==> config.mk <==
export PLATFORM = ihp-sg13g2
export DESIGN_NAME = layer_sched
export DESIGN_NICKNAME = d
export VERILOG_FILES = /design/src/rtl/layer_sched.sv
export SDC_FILE = /design/constraint.sdc
export NUM_CORES = 1
export LEC_CHECK = 0
export BUFFER_PORTS_ARGS = -buffer_cell sg13g2_buf_2
export CAP_MARGIN = 20
export CORE_MARGIN = 35
export CORE_UTILIZATION = 55
export CTS_BUF_LIST = sg13g2_buf_8
export CTS_CLUSTER_SIZE = 4
export DETAILED_ROUTE_END_ITERATION = 16
export PLACE_DENSITY = 0.73
export RECOVER_POWER = 100
export SKIP_LAST_GASP = 1
export SYNTH_ARGS = -nofsm -noshare
export SYNTH_HDL_FRONTEND = slang
export SYNTH_SLANG_ARGS = --single-unit
export TNS_END_PERCENT = 30
==> constraint.sdc <==
create_clock -name clk -period 2.9 [get_ports clk]
set_clock_uncertainty 0.15 [all_clocks]
set_input_delay 0.145 -clock clk [delete_from_list [all_inputs] [get_ports clk]]
set_output_delay 0.145 -clock clk [all_outputs]
set_load 0.01 [all_outputs]
==> src/rtl/layer_sched.sv <==
// layer_sched: shares one 8-bit MAC across N_OUT neurons of N_IN inputs, adding bias and ReLU.
// Optional LAYER_SCHED_SAT_EN: 16-bit products, 20-bit accumulator, saturation to [-128,127] before ReLU.
module layer_sched #(
  parameter int N_IN  = 10,
  parameter int N_OUT = 16,
  parameter int AW    = 4,
  parameter int WW    = 8,
  parameter int OW    = 4
) (
  input  logic                 clk,
  input  logic                 reset,
  input  logic                 start,
  output logic                 busy,
  output logic                 done,
  output logic [AW-1:0]        act_addr,
  input  logic signed [7:0]    act_data,
  output logic [WW-1:0]        w_addr,
  input  logic signed [7:0]    w_data,
  output logic                 out_valid,
  input  logic                 out_ready,
  output logic [OW-1:0]        out_idx,
  output logic [7:0]           out_data
);

`ifdef LAYER_SCHED_SAT_EN
  localparam int ACC_W = 20;
`else
  localparam int ACC_W = 8;
`endif

  localparam int KW = $clog2(N_IN + 1);
  localparam logic [KW-1:0] K_LAST = KW'(N_IN);
  localparam logic [OW-1:0] N_LAST = OW'(N_OUT - 1);

  typedef enum logic [2:0] {S_IDLE, S_FETCH, S_DRAIN, S_OUT, S_DONE} state_t;

  state_t                   state_q, state_d;
  logic [OW-1:0]            n_q, n_d;
  logic [KW-1:0]            k_q, k_d;
  logic [AW-1:0]            act_addr_q, act_addr_d;
  logic [WW-1:0]            w_addr_q, w_addr_d;
  logic                     tag_vld_q, tag_vld_d;
  logic [KW-1:0]            tag_k_q, tag_k_d;
  logic signed [ACC_W-1:0]  acc_q, acc_d;
  logic [7:0]               out_data_q, out_data_d;
  logic [OW-1:0]            out_idx_q, out_idx_d;

  logic signed [ACC_W-1:0]  prod, bias;
  logic [7:0]               acc8;

`ifdef LAYER_SCHED_SAT_EN
  localparam logic signed [ACC_W-1:0] SAT_MAX = ACC_W'(127);
  localparam logic signed [ACC_W-1:0] SAT_MIN = ACC_W'(-128);
  logic signed [15:0] prod16;

  assign prod16 = act_data * w_data;
  assign prod   = {{(ACC_W-16){prod16[15]}}, prod16};
  assign bias   = {{(ACC_W-8){w_data[7]}}, w_data};
  assign acc8   = (acc_d > SAT_MAX) ? 8'h7f :
                  (acc_d < SAT_MIN) ? 8'h80 : acc_d[7:0];
`else
  // 8-bit context keeps only the low byte of the product, matching the legacy node.
  assign prod = act_data * w_data;
  assign bias = w_data;
  assign acc8 = acc_d;
`endif

  // NOTE: every always_comb output gets a default first so no path can infer a latch.
  always_comb begin
    state_d    = state_q;
    n_d        = n_q;
    k_d        = k_q;
    act_addr_d = act_addr_q;
    w_addr_d   = w_addr_q;
    out_data_d = out_data_q;
    out_idx_d  = out_idx_q;
    tag_vld_d  = (state_q == S_FETCH);
    tag_k_d    = k_q;
    acc_d      = acc_q;

    // Memory data lags the address by one cycle; the tag says which k it belongs to.
    if (tag_vld_q) begin
      if (tag_k_q == '0)          acc_d = prod;
      else if (tag_k_q == K_LAST) acc_d = acc_q + bias;
      else                        acc_d = acc_q + prod;
    end

    case (state_q)
      S_IDLE: begin
        if (start) begin
          state_d    = S_FETCH;
          n_d        = '0;
          k_d        = '0;
          act_addr_d = '0;
          w_addr_d   = '0;
        end
      end
      S_FETCH: begin
        if (k_q == K_LAST) begin
          state_d = S_DRAIN;
        end else begin
          k_d        = k_q + KW'(1);
          // The bias slot has no activation; the last activation address is simply held.
          act_addr_d = (k_d == K_LAST) ? act_addr_q : AW'(k_d);
          w_addr_d   = w_addr_q + WW'(1);
        end
      end
      S_DRAIN: begin
        out_data_d = acc8[7] ? 8'd0 : acc8;
        out_idx_d  = n_q;
        state_d    = S_OUT;
      end
      S_OUT: begin
        if (out_ready) begin
          if (n_q == N_LAST) begin
            state_d = S_DONE;
          end else begin
            state_d    = S_FETCH;
            n_d        = n_q + OW'(1);
            k_d        = '0;
            act_addr_d = '0;
            w_addr_d   = w_addr_q + WW'(1);
          end
        end
      end
      S_DONE:  state_d = S_IDLE;
      default: state_d = S_IDLE;
    endcase
  end

  // NOTE: sequential state uses non-blocking assignments so every flop samples pre-edge values.
  always_ff @(posedge clk or negedge reset) begin
    if (!reset) begin
      state_q    <= S_IDLE;
      n_q        <= '0;
      k_q        <= '0;
      act_addr_q <= '0;
      w_addr_q   <= '0;
      tag_vld_q  <= 1'b0;
      tag_k_q    <= '0;
      acc_q      <= '0;
      out_data_q <= '0;
      out_idx_q  <= '0;
    end else begin
      state_q    <= state_d;
      n_q        <= n_d;
      k_q        <= k_d;
      act_addr_q <= act_addr_d;
      w_addr_q   <= w_addr_d;
      tag_vld_q  <= tag_vld_d;
      tag_k_q    <= tag_k_d;
      acc_q      <= acc_d;
      out_data_q <= out_data_d;
      out_idx_q  <= out_idx_d;
    end
  end

  assign busy      = (state_q == S_FETCH) || (state_q == S_DRAIN) || (state_q == S_OUT);
  assign done      = (state_q == S_DONE);
  assign out_valid = (state_q == S_OUT);
  assign out_idx   = out_idx_q;
  assign out_data  = out_data_q;
  assign act_addr  = act_addr_q;
  assign w_addr    = w_addr_q;

endmodule

==> summary.txt, run 1 <==
Total power: 3.041 mW
All-Layer GR Usage: 0.05370
Routed WL: 13780 µm
Critical path class: reg -> reg
Hold Vio Cnt, Final: 0
Worst-Skew Late Latency: 0.17 ns
Synth Register Bits: 47
Status: complete, no violations
Antenna Diode Count: 0
Initial antenna violation count: 0
Post-Layout Cell Count: 587
Num CTS Buffers: 9
DRC Markers: 0
Synthesized Nets: 555
Clock-pin slew on the worst setup and hold paths: 0.03 ns
Simple-gate share of the synthesized area: 0.2669
Fin util: 0.6037
Vias: 3756
Share of cells above drive strength 1: 0.08007
Main synth FF type: dfrbpq_1
Leak pwr: 349.6 nW
Worst-path cell chain: nor2_1, nand2_2, mux2_1, a21oi_1, a221oi_1, a21o_1, nand4_1, a21oi_1, a21oi_1, nor2_1, a21o_1, a21o_1, nand3_1, a22oi_1, buf_8, o21ai_1
Postcts setup bufs: 0
Switch share: 0.3221
Startpoint Class: flop
Cts repair resizes: 0
Slew @ Worst Pin: 0.3514 ns
Final setup vio count: 0
Slowest stage delay, CP: 0.26 ns
RSZ-0062 raised after global routing: false
Crit-path max FO: 8
DP HPWL: 11280 µm
Part of the power in combinational logic: 0.401
Max-fanout violation count: 0
Hold Crit Class: in -> reg
Filler cell count in the final layout: 715
WHS: 0.02606 ns
Complex-gate fraction of the synthesized area: 0.1913
Global route overflow: 0
Hold buffers post-CTS: 0
Syn Area/Cell: 13.79 µm²
Setup tns final: 0 ns
Place WS: 0.06470 ns
GPL Wtd Cong: 0.5067
Minimum clock period: 2.652 ns
Largest net degree at the start of global routing: 9
Required time worst endpoint: 2.80 ns
DR WL/cell: 23.48 µm
CTS tree: built
DIE AREA: 0.03453 mm²
VDD IR max: 8323 µV
Fin nets: 608
Core Area: 0.01268 mm²
P&R area growth vs syn: 3.763%
I/O pin count: 47
CP Capture Type: flop
CTS sink count: 47
Dpl cell area: 0.007468 mm²
Synth warn: 1
First-pass GRT wire length: 22410 µm
Worst Path Arrival: 2.55 ns
Vias in the first global route: 3775
Period Utilization, post-route: 0.9145
DRT Pass-1 Iters: 4
Input/output buffers: 45
Die width: 185.8 µm
XOR/XNOR Fraction of Synth Area: 0.09839
Cell family with most CP delay: compound AO/OA/AOI/OAI gates
Iter 0 DRT Violations: 176
Final-report max-slew violation count: 0
CTS max path bufs: 2
Clk pwr share: 0.127
Placed insts: 576
Worst Path Buf+Inv: 1
Number of H-tree levels: 3
Seq/Total Area, Yosys: 0.3121
Via density: 6.399
Worst slew margin: 0.8599
Final setup margin: 0.2478 ns
Combinational family with the most area after synthesis: simple AND/OR/NAND/NOR gates
Initial Util: 0.5818
Int Pwr: 2.061 mW
Syn Inst Count: 535
CTS Root Cell: buf_8
Yosys cell types: 39
N_taps: 0
Sw Pwr: 0.9795 mW
PD cells: 397.2 mW/mm²
Max_cap viols: 0
Die Height: 185.8 µm
CP max stage cell: a221oi_1
Syn Std Cell Area: 0.007377 mm²
Sequential power share: 0.471
Num rows: 29
Antenna Nets Post-Route: 0
Final instance area: 0.007655 mm²
Multiplexer share of the synthesized area: 0.02952
Fmax: 377.1 MHz
[kinds of logic (layout without fill, tap and decap cells)]
kind of cell | count (synthesis) | after routing
AO/OA/AOI/OAI | 138 | 138
flip-flops | 47 | 47
buffers and inverters | 66 | 118
XOR/XNOR | 50 | 50
other | 1 | 1
AND/OR/NAND/NOR | 221 | 221
multiplexers | 12 | 12
[layer usage]
layer,share of wire,vias up,routed length (µm),global-route usage
Metal5,0,-,0,0
Metal1,-,1977,-,-
Metal3,0.43,73,5976,0.08533
Metal2,0.54,1706,7492,0.1346
Metal4,0.023,0,311,0
[cell usage after synthesis (7+ instances only)]
| cell | n | area (µm²) |
|---|---|---|
| nand2_1 | 69 | 500.8 |
| o21ai_1 | 58 | 526.2 |
| dfrbpq_1 | 47 | 2302 |
| nor2_1 | 33 | 239.5 |
| a21oi_1 | 31 | 281.2 |
| xnor2_1 | 30 | 435.5 |
| inv_1 | 27 | 147.0 |
| a22oi_1 | 21 | 227.8 |
| nand3_1 | 21 | 190.5 |
| xor2_1 | 20 | 290.3 |
| and2_1 | 18 | 163.3 |
| a21o_1 | 17 | 215.9 |
| buf_1 | 14 | 101.6 |
| nand2b_1 | 14 | 127.0 |
| buf_8 | 13 | 306.6 |
| mux2_1 | 12 | 217.7 |
| nor3_1 | 10 | 90.72 |
| a221oi_1 | 8 | 116.1 |
| buf_4 | 8 | 116.1 |
| nand2_2 | 7 | 76.20 |
| nor2b_1 | 7 | 63.50 |
| nor4_1 | 7 | 76.20 |
[power by group through the flow]
stage                     sequential, mW  combinational [mW]  clock, mW
after floorplan                     1.41               0.981          0
after global placement              1.43                1.17          0
after detailed placement            1.44                1.21          0
after CTS                           1.44                1.22      0.392
after global routing                1.46                1.38      0.420
final                               1.43                1.22      0.388
[worst register-to-register path, stage by stage, from the launching register on]
cell and delay (ns):
dfrbpq_1 0.19, nor2_1 0.16, nand2_2 0.19, mux2_1 0.22, a21oi_1 0.11, a221oi_1 0.26
a21o_1 0.16, nand4_1 0.11, a21oi_1 0.16, a21oi_1 0.10, nor2_1 0.11, a21o_1 0.14
a21o_1 0.08, nand3_1 0.08, a22oi_1 0.14, buf_8 0.12, o21ai_1 0.06
[registers in the layout, indices dropped and copies added, names as in the netlist]
register	cells
k_q	4
tag_k_q	4
out_idx	4
state_q	3
acc_q	8
out_data	7
tag_vld_q	1
act_addr	4
n_q	4
w_addr	8
[cell usage in the layout (no fill, tap or decap), drive strengths merged, types with 2 or more instances in the layout]
cell type	instances
a21o	18
nand4	6
a21oi	33
nor3	10
and2	18
nor2b	7
or3	2
xor2	20
dfrbpq	47
a22oi	21
and4	4
or4	3
nand2b	14
and3	5
o21ai	58
nand2	76
buf	90
nor4	9
nand3b	4
or2	8
xnor2	30
mux2	12
nor2	34
a221oi	8
inv	28
nand3	21
[layout make-up]
type | instances | area [µm²] | share of cell area
inverters | 27 | 147.0 | 0.01920
multi-input cells | 421 | 4318 | 0.5641
repair buffers | 81 | 662.3 | 0.08651
tie cells | 1 | 7.258 | 0.0009481
clock inverters | 1 | 5.443 | 0.0007111
flip-flops and latches | 47 | 2302 | 0.3008
clock buffers | 9 | 212.3 | 0.02773
[path summary, 6_finish.rpt]
check                                 from     endpoint  slack [ns]  cells past startpoint
worst max-delay path            tag_k_q[2]  out_data[4]        0.25                     16
worst min-delay path                 start   state_q[0]        0.03                      3
worst max register to register  tag_k_q[2]  out_data[4]        0.25                     16
worst min register to register      k_q[3]   tag_k_q[3]        0.08                      0
max in group asynchronous            reset  out_data[0]        1.92                      3
min in group asynchronous            reset    w_addr[5]        0.15                      1
Power figures use the tool's default switching activity.
==> inputs of run 2 (changes only) <==
- ABC_AREA: default -> 1
- PLACE_DENSITY: 0.73 -> 0.74
==> run 2 against run 1 <==
Against the previous run: worst hold slack gained 0.017 ns; critical path type is now in -> reg; sequential cell count is the same; sequential power shrank 5%; worst setup slack gained 0.15 ns; combinational power grew 6%; fmax grew 5.8%; critical path depth grew 5; global-route usage shrank 0.28 points; non-clock buffer count shrank 21; clock power shrank 2%; area after synthesis shrank 11%.
==> summary.txt, run 2 <==
I/O pin count: 47 (unchanged)
Max-fanout violation count: 0 (unchanged)
Number of H-tree levels: 3 (unchanged)
Worst-Skew Late Latency: 0.17 ns (about the same)
RSZ-0062 raised after global routing: false
CTS sink count: 47 (unchanged)
DRC Markers: 0 (unchanged)
Fmax: 399.1 MHz (+5.8%)
Setup tns final: 0 ns (unchanged)
Syn Inst Count: 538 (+0.56%)
Worst-path cell chain: buf_1, buf_1, nand2_2, xnor2_1, xnor2_1, xor2_1, nand2_1, nand3b_1, nand3_1, nand3_1, inv_2, a21oi_2, xnor2_1, nand2_2, nand3_1, nand2_2, nand2_2, nand3_1, a21oi_2, nand2_1, nand2_1
Initial Util: 0.5700 (-0.01175)
CP max stage cell: xnor2_1
Worst slew margin: 0.8093 (-0.05056)
Seq/Total Area, Yosys: 0.3487 (+0.03660)
Final instance area: 0.007069 mm² (-7.7%)
Slowest stage delay, CP: 0.20 ns (-0.06 ns)
R2R Path Start: tag_k_q[2]
Antenna Diode Count: 0 (unchanged)
Critical path class: in -> reg
Syn Std Cell Area: 0.006603 mm² (-11%)
Startpoint Class: primary input
DR WL/cell: 20.15 µm (-14%)
Yosys cell types: 28 (-28%)
N_taps: 0 (unchanged)
Post-synth top cells: nand2_1 (118), inv_1 (79), nor2_1 (52), dfrbpq_1 (47), nand3_1 (38)
Place WS: 0.2769 ns (+0.2122 ns)
Vias: 3324 (-12%)
Placed insts: 585 (+1.6%)
Num rows: 28 (-3.4%)
Global route overflow: 0 (unchanged)
Crit-path max FO: 8 (unchanged)
DP HPWL: 10180 µm (-9.7%)
Largest net degree at the start of global routing: 9 (unchanged)
Hold wc startpoint: out_ready
Clock-pin slew on the worst setup and hold paths: 0.03 ns (about the same)
Total power: 3.033 mW (-0.27%)
Synthesized Nets: 558 (+0.54%)
CP Capture Type: flop
Minimum clock period: 2.506 ns (-0.1463 ns)
CTS max path bufs: 2 (unchanged)
Initial antenna violation count: 0 (unchanged)
Leak pwr: 309.7 nW (-11%)
Postcts setup bufs: 0 (unchanged)
R2R Path End: out_data[4]
Post-synth top area cell: dfrbpq_1
Routed WL: 12010 µm (-13%)
Syn Area/Cell: 12.27 µm² (-11%)
Main synth FF type: dfrbpq_1
First-pass GRT wire length: 19210 µm (-14%)
Area used by multi-input combinational logic: 0.003582 mm² (-17%)
Dpl cell area: 0.006893 mm² (-7.7%)
Iter 0 DRT Violations: 179 (+1.7%)
Hold Crit Class: in -> reg
VDD IR max: 6825 µV (-18%)
Hold Crit Depth: 3 (unchanged)
Most frequent cells in the layout: nand2_1 (120), inv_1 (80), nor2_1 (52)
Final setup margin: 0.3941 ns (+0.1463 ns)
Most numerous cell in the Yosys netlist: nand2_1
Period Utilization, post-route: 0.8641 (-0.05044)
Hold Vio Cnt, Final: 0 (unchanged)
Num CTS Buffers: 9 (unchanged)
DRT Pass-1 Iters: 4 (unchanged)
Input/output buffers: 45 (unchanged)
Synth top area share: 0.3487 (+0.03660)
Via density: 5.577 (-13%)
P&R area growth vs syn: 7.062%
Hold buffers post-CTS: 1 (+1)
Synth top area cells: dfrbpq_1 (35%), nand2_1 (13%), inv_1 (6.5%), xnor2_1 (6.4%), nor2_1 (5.7%)
DIE AREA: 0.03224 mm² (-6.6%)
Status: complete, no violations
Vias in the first global route: 3179 (-16%)
Share of cells above drive strength 1: 0.1141 (+0.03403)
Fin nets: 617 (+1.5%)
CTS tree: built
Final-report max-slew violation count: 0 (unchanged)
CTS Root Cell: buf_8
Most common cell after layout, fill and taps aside: nand2_1
GPL Wtd Cong: 0.4975 (-1.8%)
Hold Path Sink: state_q[1]
Filler cell count in the final layout: 669 (-6.4%)
R2r setup slk: 0.51 ns (+0.26 ns)
Die width: 179.6 µm (-3.4%)
Final setup vio count: 0 (unchanged)
Antenna Nets Post-Route: 0 (unchanged)
Required time worst endpoint: 2.81 ns (about the same)
Post-Layout Cell Count: 596 (+1.5%)
PD cells: 429.0 mW/mm² (+8.0%)
Storage element area: 0.002302 mm² (unchanged)
Synth warn: 1 (unchanged)
Synth Register Bits: 47 (unchanged)
R2R cell count: 23 (+7)
Core Area: 0.01158 mm² (-8.7%)
Cts repair resizes: 0 (unchanged)
Worst Path Arrival: 2.41 ns (-0.14 ns)
Max_cap viols: 0 (unchanged)
All-Layer GR Usage: 0.05095 (-0.002755)
Die Height: 179.6 µm (-3.4%)
Slew @ Worst Pin: 0.4782 ns (+0.1268 ns)
[run 2: cell types whose count changed in the layout (fill, tap and decap cells not counted), sizes merged, moves of 12 or more]
cell / change
nand2: +67
inv: +59
o21ai: -40
buf: -22
nor2: +22
a21o: -18
nand3: +17
a22oi: -13
mux2: -12
[run 2: worst max-delay path by stage]
stage / start / to / slack, ns / depth (start not counted)
finish: w_data[0] / out_data[4] / 0.39 / 21
global route: w_data[0] / out_data[1] / 0.09 / 21
CTS: w_data[0] / out_data[2] / 0.46 / 21
detailed placement: w_data[0] / out_data[0] / 0.28 / 21
global placement: w_data[0] / out_data[3] / 0.43 / 21
floorplan: act_data[2] / out_data[0] / 0.76 / 22
[run 2: per-stage QoR]
| stage | hold WS (ns) | utilization |
|---|---|---|
| 6_report | 0.04295 | 0.6103 |
| 5_1_grt | 0.03788 | 0.6103 |
| 4_1_cts | 0.005278 | 0.6153 |
| 3_5_place_dp | 0.06606 | 0.5951 |
| 3_3_place_gp | 0.06075 | 0.5951 |
| 2_1_floorplan | 0.05261 | - |
[run 2: kinds of logic after synthesis]
logic type | count (synthesis) | share of synthesized area
AO/OA/AOI/OAI | 67 | 0.09916
buffers and inverters | 98 | 0.1066
flip-flops | 47 | 0.3487
XOR/XNOR | 40 | 0.08794
AND/OR/NAND/NOR | 285 | 0.3564
other | 1 | 0.001099
[run 2: layout make-up]
class / count / share of cell area
Inverter: 86 / 0.06853
Clock buffer: 9 / 0.03003
Timing Repair Buffer: 60 / 0.06725
Multi-Input combinational cell: 392 / 0.5067
Sequential cell: 47 / 0.3257
Clock inverter: 1 / 0.0007700
Tie cell: 1 / 0.001027
[run 2: routing by layer]
layer | wire length (µm) | track usage | vias up | share of wire
Metal3 | 4674 | 0.07152 | 75 | 0.39
Metal2 | 6954 | 0.1398 | 1434 | 0.58
Metal5 | 0 | 0 | - | 0
Metal1 | - | - | 1815 | -
Metal4 | 380 | 0 | 0 | 0.032
[run 2: worst max-delay path: cells and delay by family]
| kind | cells | cell delay (ns) |
|---|---|---|
| AND/OR/NAND/NOR | 12 | 1.08 |
| buffers and inverters | 3 | 0.33 |
| AO/OA/AOI/OAI | 2 | 0.25 |
| XOR/XNOR | 4 | 0.63 |
[run 2: report_power, final]
part | internal, mW | total [mW] | switching, mW
combinational | 0.475 | 1.29 | 0.815
clock | 0.229 | 0.382 | 0.153
sequential | 1.27 | 1.36 | 0.0885
==> inputs of run 3 (changes only) <==
- CORE_UTILIZATION: 55 -> 40
- PLACE_DENSITY: 0.74 -> 0.55
==> run 3 against run 2 <==
Against the previous run: design area down 0.15%; die area grew 22%; utilization is 17 points lower; worst setup slack better by 0.049 ns; critical endpoint unchanged; power down 0.16%; sequential cell count unchanged; highest routed layer unchanged; fmax is 2.0% higher; routed wire length grew 1.9%.
==> summary.txt, run 3 (same netlist as run 2, synthesis figures left out) <==
Startpoint Class: primary input
Antenna Nets Post-Route: 0 (unchanged)
Most frequent cells in the layout: nand2_1 (121), inv_1 (80), nor2_1 (52)
GPL Wtd Cong: 0.4910 (-1.3%)
Filler cell count in the final layout: 1048 (+57%)
Metal2 wire length: 7096 µm (+2.0%)
DR WL/cell: 20.57 µm (+2.1%)
Worst-Skew Late Latency: 0.17 ns (about the same)
DP HPWL: 10370 µm (+1.8%)
Die width: 198.5 µm (+11%)
Share of cells above drive strength 1: 0.1126 (-0.001489)
Vias in the first global route: 3249 (+2.2%)
Initial Util: 0.4130 (-0.1570)
Fin nets: 616 (-0.16%)
Fmax: 407.0 MHz (+2.0%)
Vias: 3178 (-4.4%)
Max_cap viols: 0 (unchanged)
CTS tree: built
Cts repair resizes: 0 (unchanged)
P&R area growth vs syn: 6.898%
First-pass GRT wire length: 19840 µm (+3.3%)
Worst-path cell chain: buf_1, buf_1, nand2_1, xnor2_1, xnor2_1, xor2_1, nand2_1, nand3b_1, nand3_1, nand3_1, inv_2, a21oi_2, xnor2_1, nand2_2, nand3_1, nand2_1, nand2_1, nand3_1, a21oi_2, nand2_1, nand2_1
N_taps: 0 (unchanged)
Setup tns final: 0 ns (unchanged)
Worst Path Arrival: 2.36 ns (-0.05 ns)
Most common cell after layout, fill and taps aside: nand2_1
Int Pwr: 1.975 mW (about the same)
Critical path class: in -> reg
Period Utilization, post-route: 0.8472 (-0.01692)
CTS sink count: 47 (unchanged)
Switch share: 0.3474 (-0.0007472)
Num CTS Buffers: 9 (unchanged)
Max-fanout violation count: 0 (unchanged)
Die Height: 198.5 µm (+11%)
Core Area: 0.01599 mm² (+38%)
Postcts setup bufs: 0 (unchanged)
Slowest stage delay, CP: 0.17 ns (-0.03 ns)
Iter 0 DRT Violations: 112 (-37%)
Initial antenna violation count: 0 (unchanged)
Crit-path max FO: 8 (unchanged)
Worst slew margin: 0.8305 (+0.02123)
Cell family with most CP delay: simple AND/OR/NAND/NOR gates
Clk pwr share: 0.129 (+0.003)
Sw Pwr: 1.052 mW (-0.37%)
Worst Path Buf+Inv: 3 (unchanged)
Critical Path Most Common Cell: nand2_1
Slew @ Worst Pin: 0.4249 ns (-0.05323 ns)
CP max stage cell: xnor2_1
Via density: 5.341 (-4.2%)
Required time worst endpoint: 2.80 ns (about the same)
Critical path depth: 21 (unchanged)
Num rows: 33 (+18%)
Antenna Diode Count: 0 (unchanged)
Total power: 3.028 mW (-0.16%)
CTS Root Cell: buf_8
Final-report max-slew violation count: 0 (unchanged)
CP Capture Type: flop
Hold Crit Depth: 3 (unchanged)
Part of the power in combinational logic: 0.423 (-0.002)
DRT Pass-1 Iters: 4 (unchanged)
Leak pwr: 577.8 nW (+87%)
R2R cell count: 23 (unchanged)
Status: complete, no violations
Sequential power share: 0.449 (about the same)
I/O pin count: 47 (unchanged)
Number of H-tree levels: 3 (unchanged)
DIE AREA: 0.03939 mm² (+22%)
DRC Markers: 0 (unchanged)
Routed wl Metal3: 5034 µm (+7.7%)
VDD IR max: 4792 µV (-30%)
Hold Vio Cnt, Final: 0 (unchanged)
PD cells: 429.0 mW/mm² (about the same)
Global route overflow: 0 (unchanged)
Hold Crit Class: in -> reg
Clock-pin slew on the worst setup and hold paths: 0.03 ns (about the same)
Routed WL: 12240 µm (+1.9%)
Input/output buffers: 45 (unchanged)
Metal4 wire len: 111 µm (-71%)
All-Layer GR Usage: 0.04249 (-0.008462)
Largest net degree at the start of global routing: 9 (unchanged)
RSZ-0062 raised after global routing: false
Minimum clock period: 2.457 ns (-0.04908 ns)
Final setup vio count: 0 (unchanged)
CTS max path bufs: 2 (unchanged)
-- run 3: changes by cell type in the layout (fill, tap and decap cells not counted), sizes merged --
| cell | change |
|---|---|
| buf | -1 |
-- run 3: repair_timing --
item	in CTS	in global routing
endpoints found under the hold margin	1	0
endpoints found under the setup margin	0	0
hold buffers	1	0
-- run 3: worst min-delay path, delay by kind of cell --
family	cells	cell delay, ns
and+or+nand+nor	1	0.08
buffers and inverters	1	0.05
AOI/OAI and AO/OA	1	0.04
-- run 3: cell type report --
type                    count  area [µm²]  area share
clock buffers               9       212.3     0.03008
inverters                  86       484.4     0.06864
flip-flops and latches     47        2302      0.3262
clock inverters             1       5.443   0.0007712
multi-input cells         392        3578      0.5069
repair buffers             59       468.1     0.06632
tie cells                   1       7.258    0.001028
-- run 3: through the flow --
| step | hold slack (ns) | worst slack [ns] | utilization | instances | cell area (µm²) |
|---|---|---|---|---|---|
| 2_1_floorplan | 0.05261 | 0.7588 | - | 538 | 6603 |
| 3_3_place_gp | 0.06613 | 0.3939 | 0.4307 | 584 | 6886 |
| 3_5_place_dp | 0.06790 | 0.3201 | 0.4307 | 584 | 6886 |
| 4_1_cts | 0.01980 | 0.4882 | 0.4454 | 595 | 7120 |
| 5_1_grt | 0.04093 | 0.1378 | 0.4415 | 595 | 7058 |
| 6_report | 0.03465 | 0.4432 | 0.4415 | 595 | 7058 |
-- run 3: final timing paths --
check	startpoint	end	slack, ns
min in group asynchronous	reset	w_addr[7]	0.13
setup reg to reg	tag_k_q[2]	out_data[4]	0.52
max in group asynchronous	reset	acc_q[7]	1.72
hold / removal	out_ready	state_q[1]	0.03
hold reg to reg	k_q[3]	tag_k_q[3]	0.07
setup / recovery	w_data[0]	out_data[4]	0.44
-- run 3: layer usage --
metal,share of wire,GRT usage,up-vias
Metal4,0.0091,0,0
Metal5,0,0,-
Metal2,0.58,0.1103,1342
Metal1,-,-,1818
Metal3,0.41,0.06445,18
-- run 3: power by group through the flow --
stage               clock network (mW)  registers [mW]  logic [mW]
detailed placement                   0            1.37        1.34
global placement                     0            1.37        1.31
global route                     0.429            1.38        1.48
floorplan                            0            1.38       0.966
finish                           0.389            1.36        1.28
CTS                              0.404            1.36        1.34
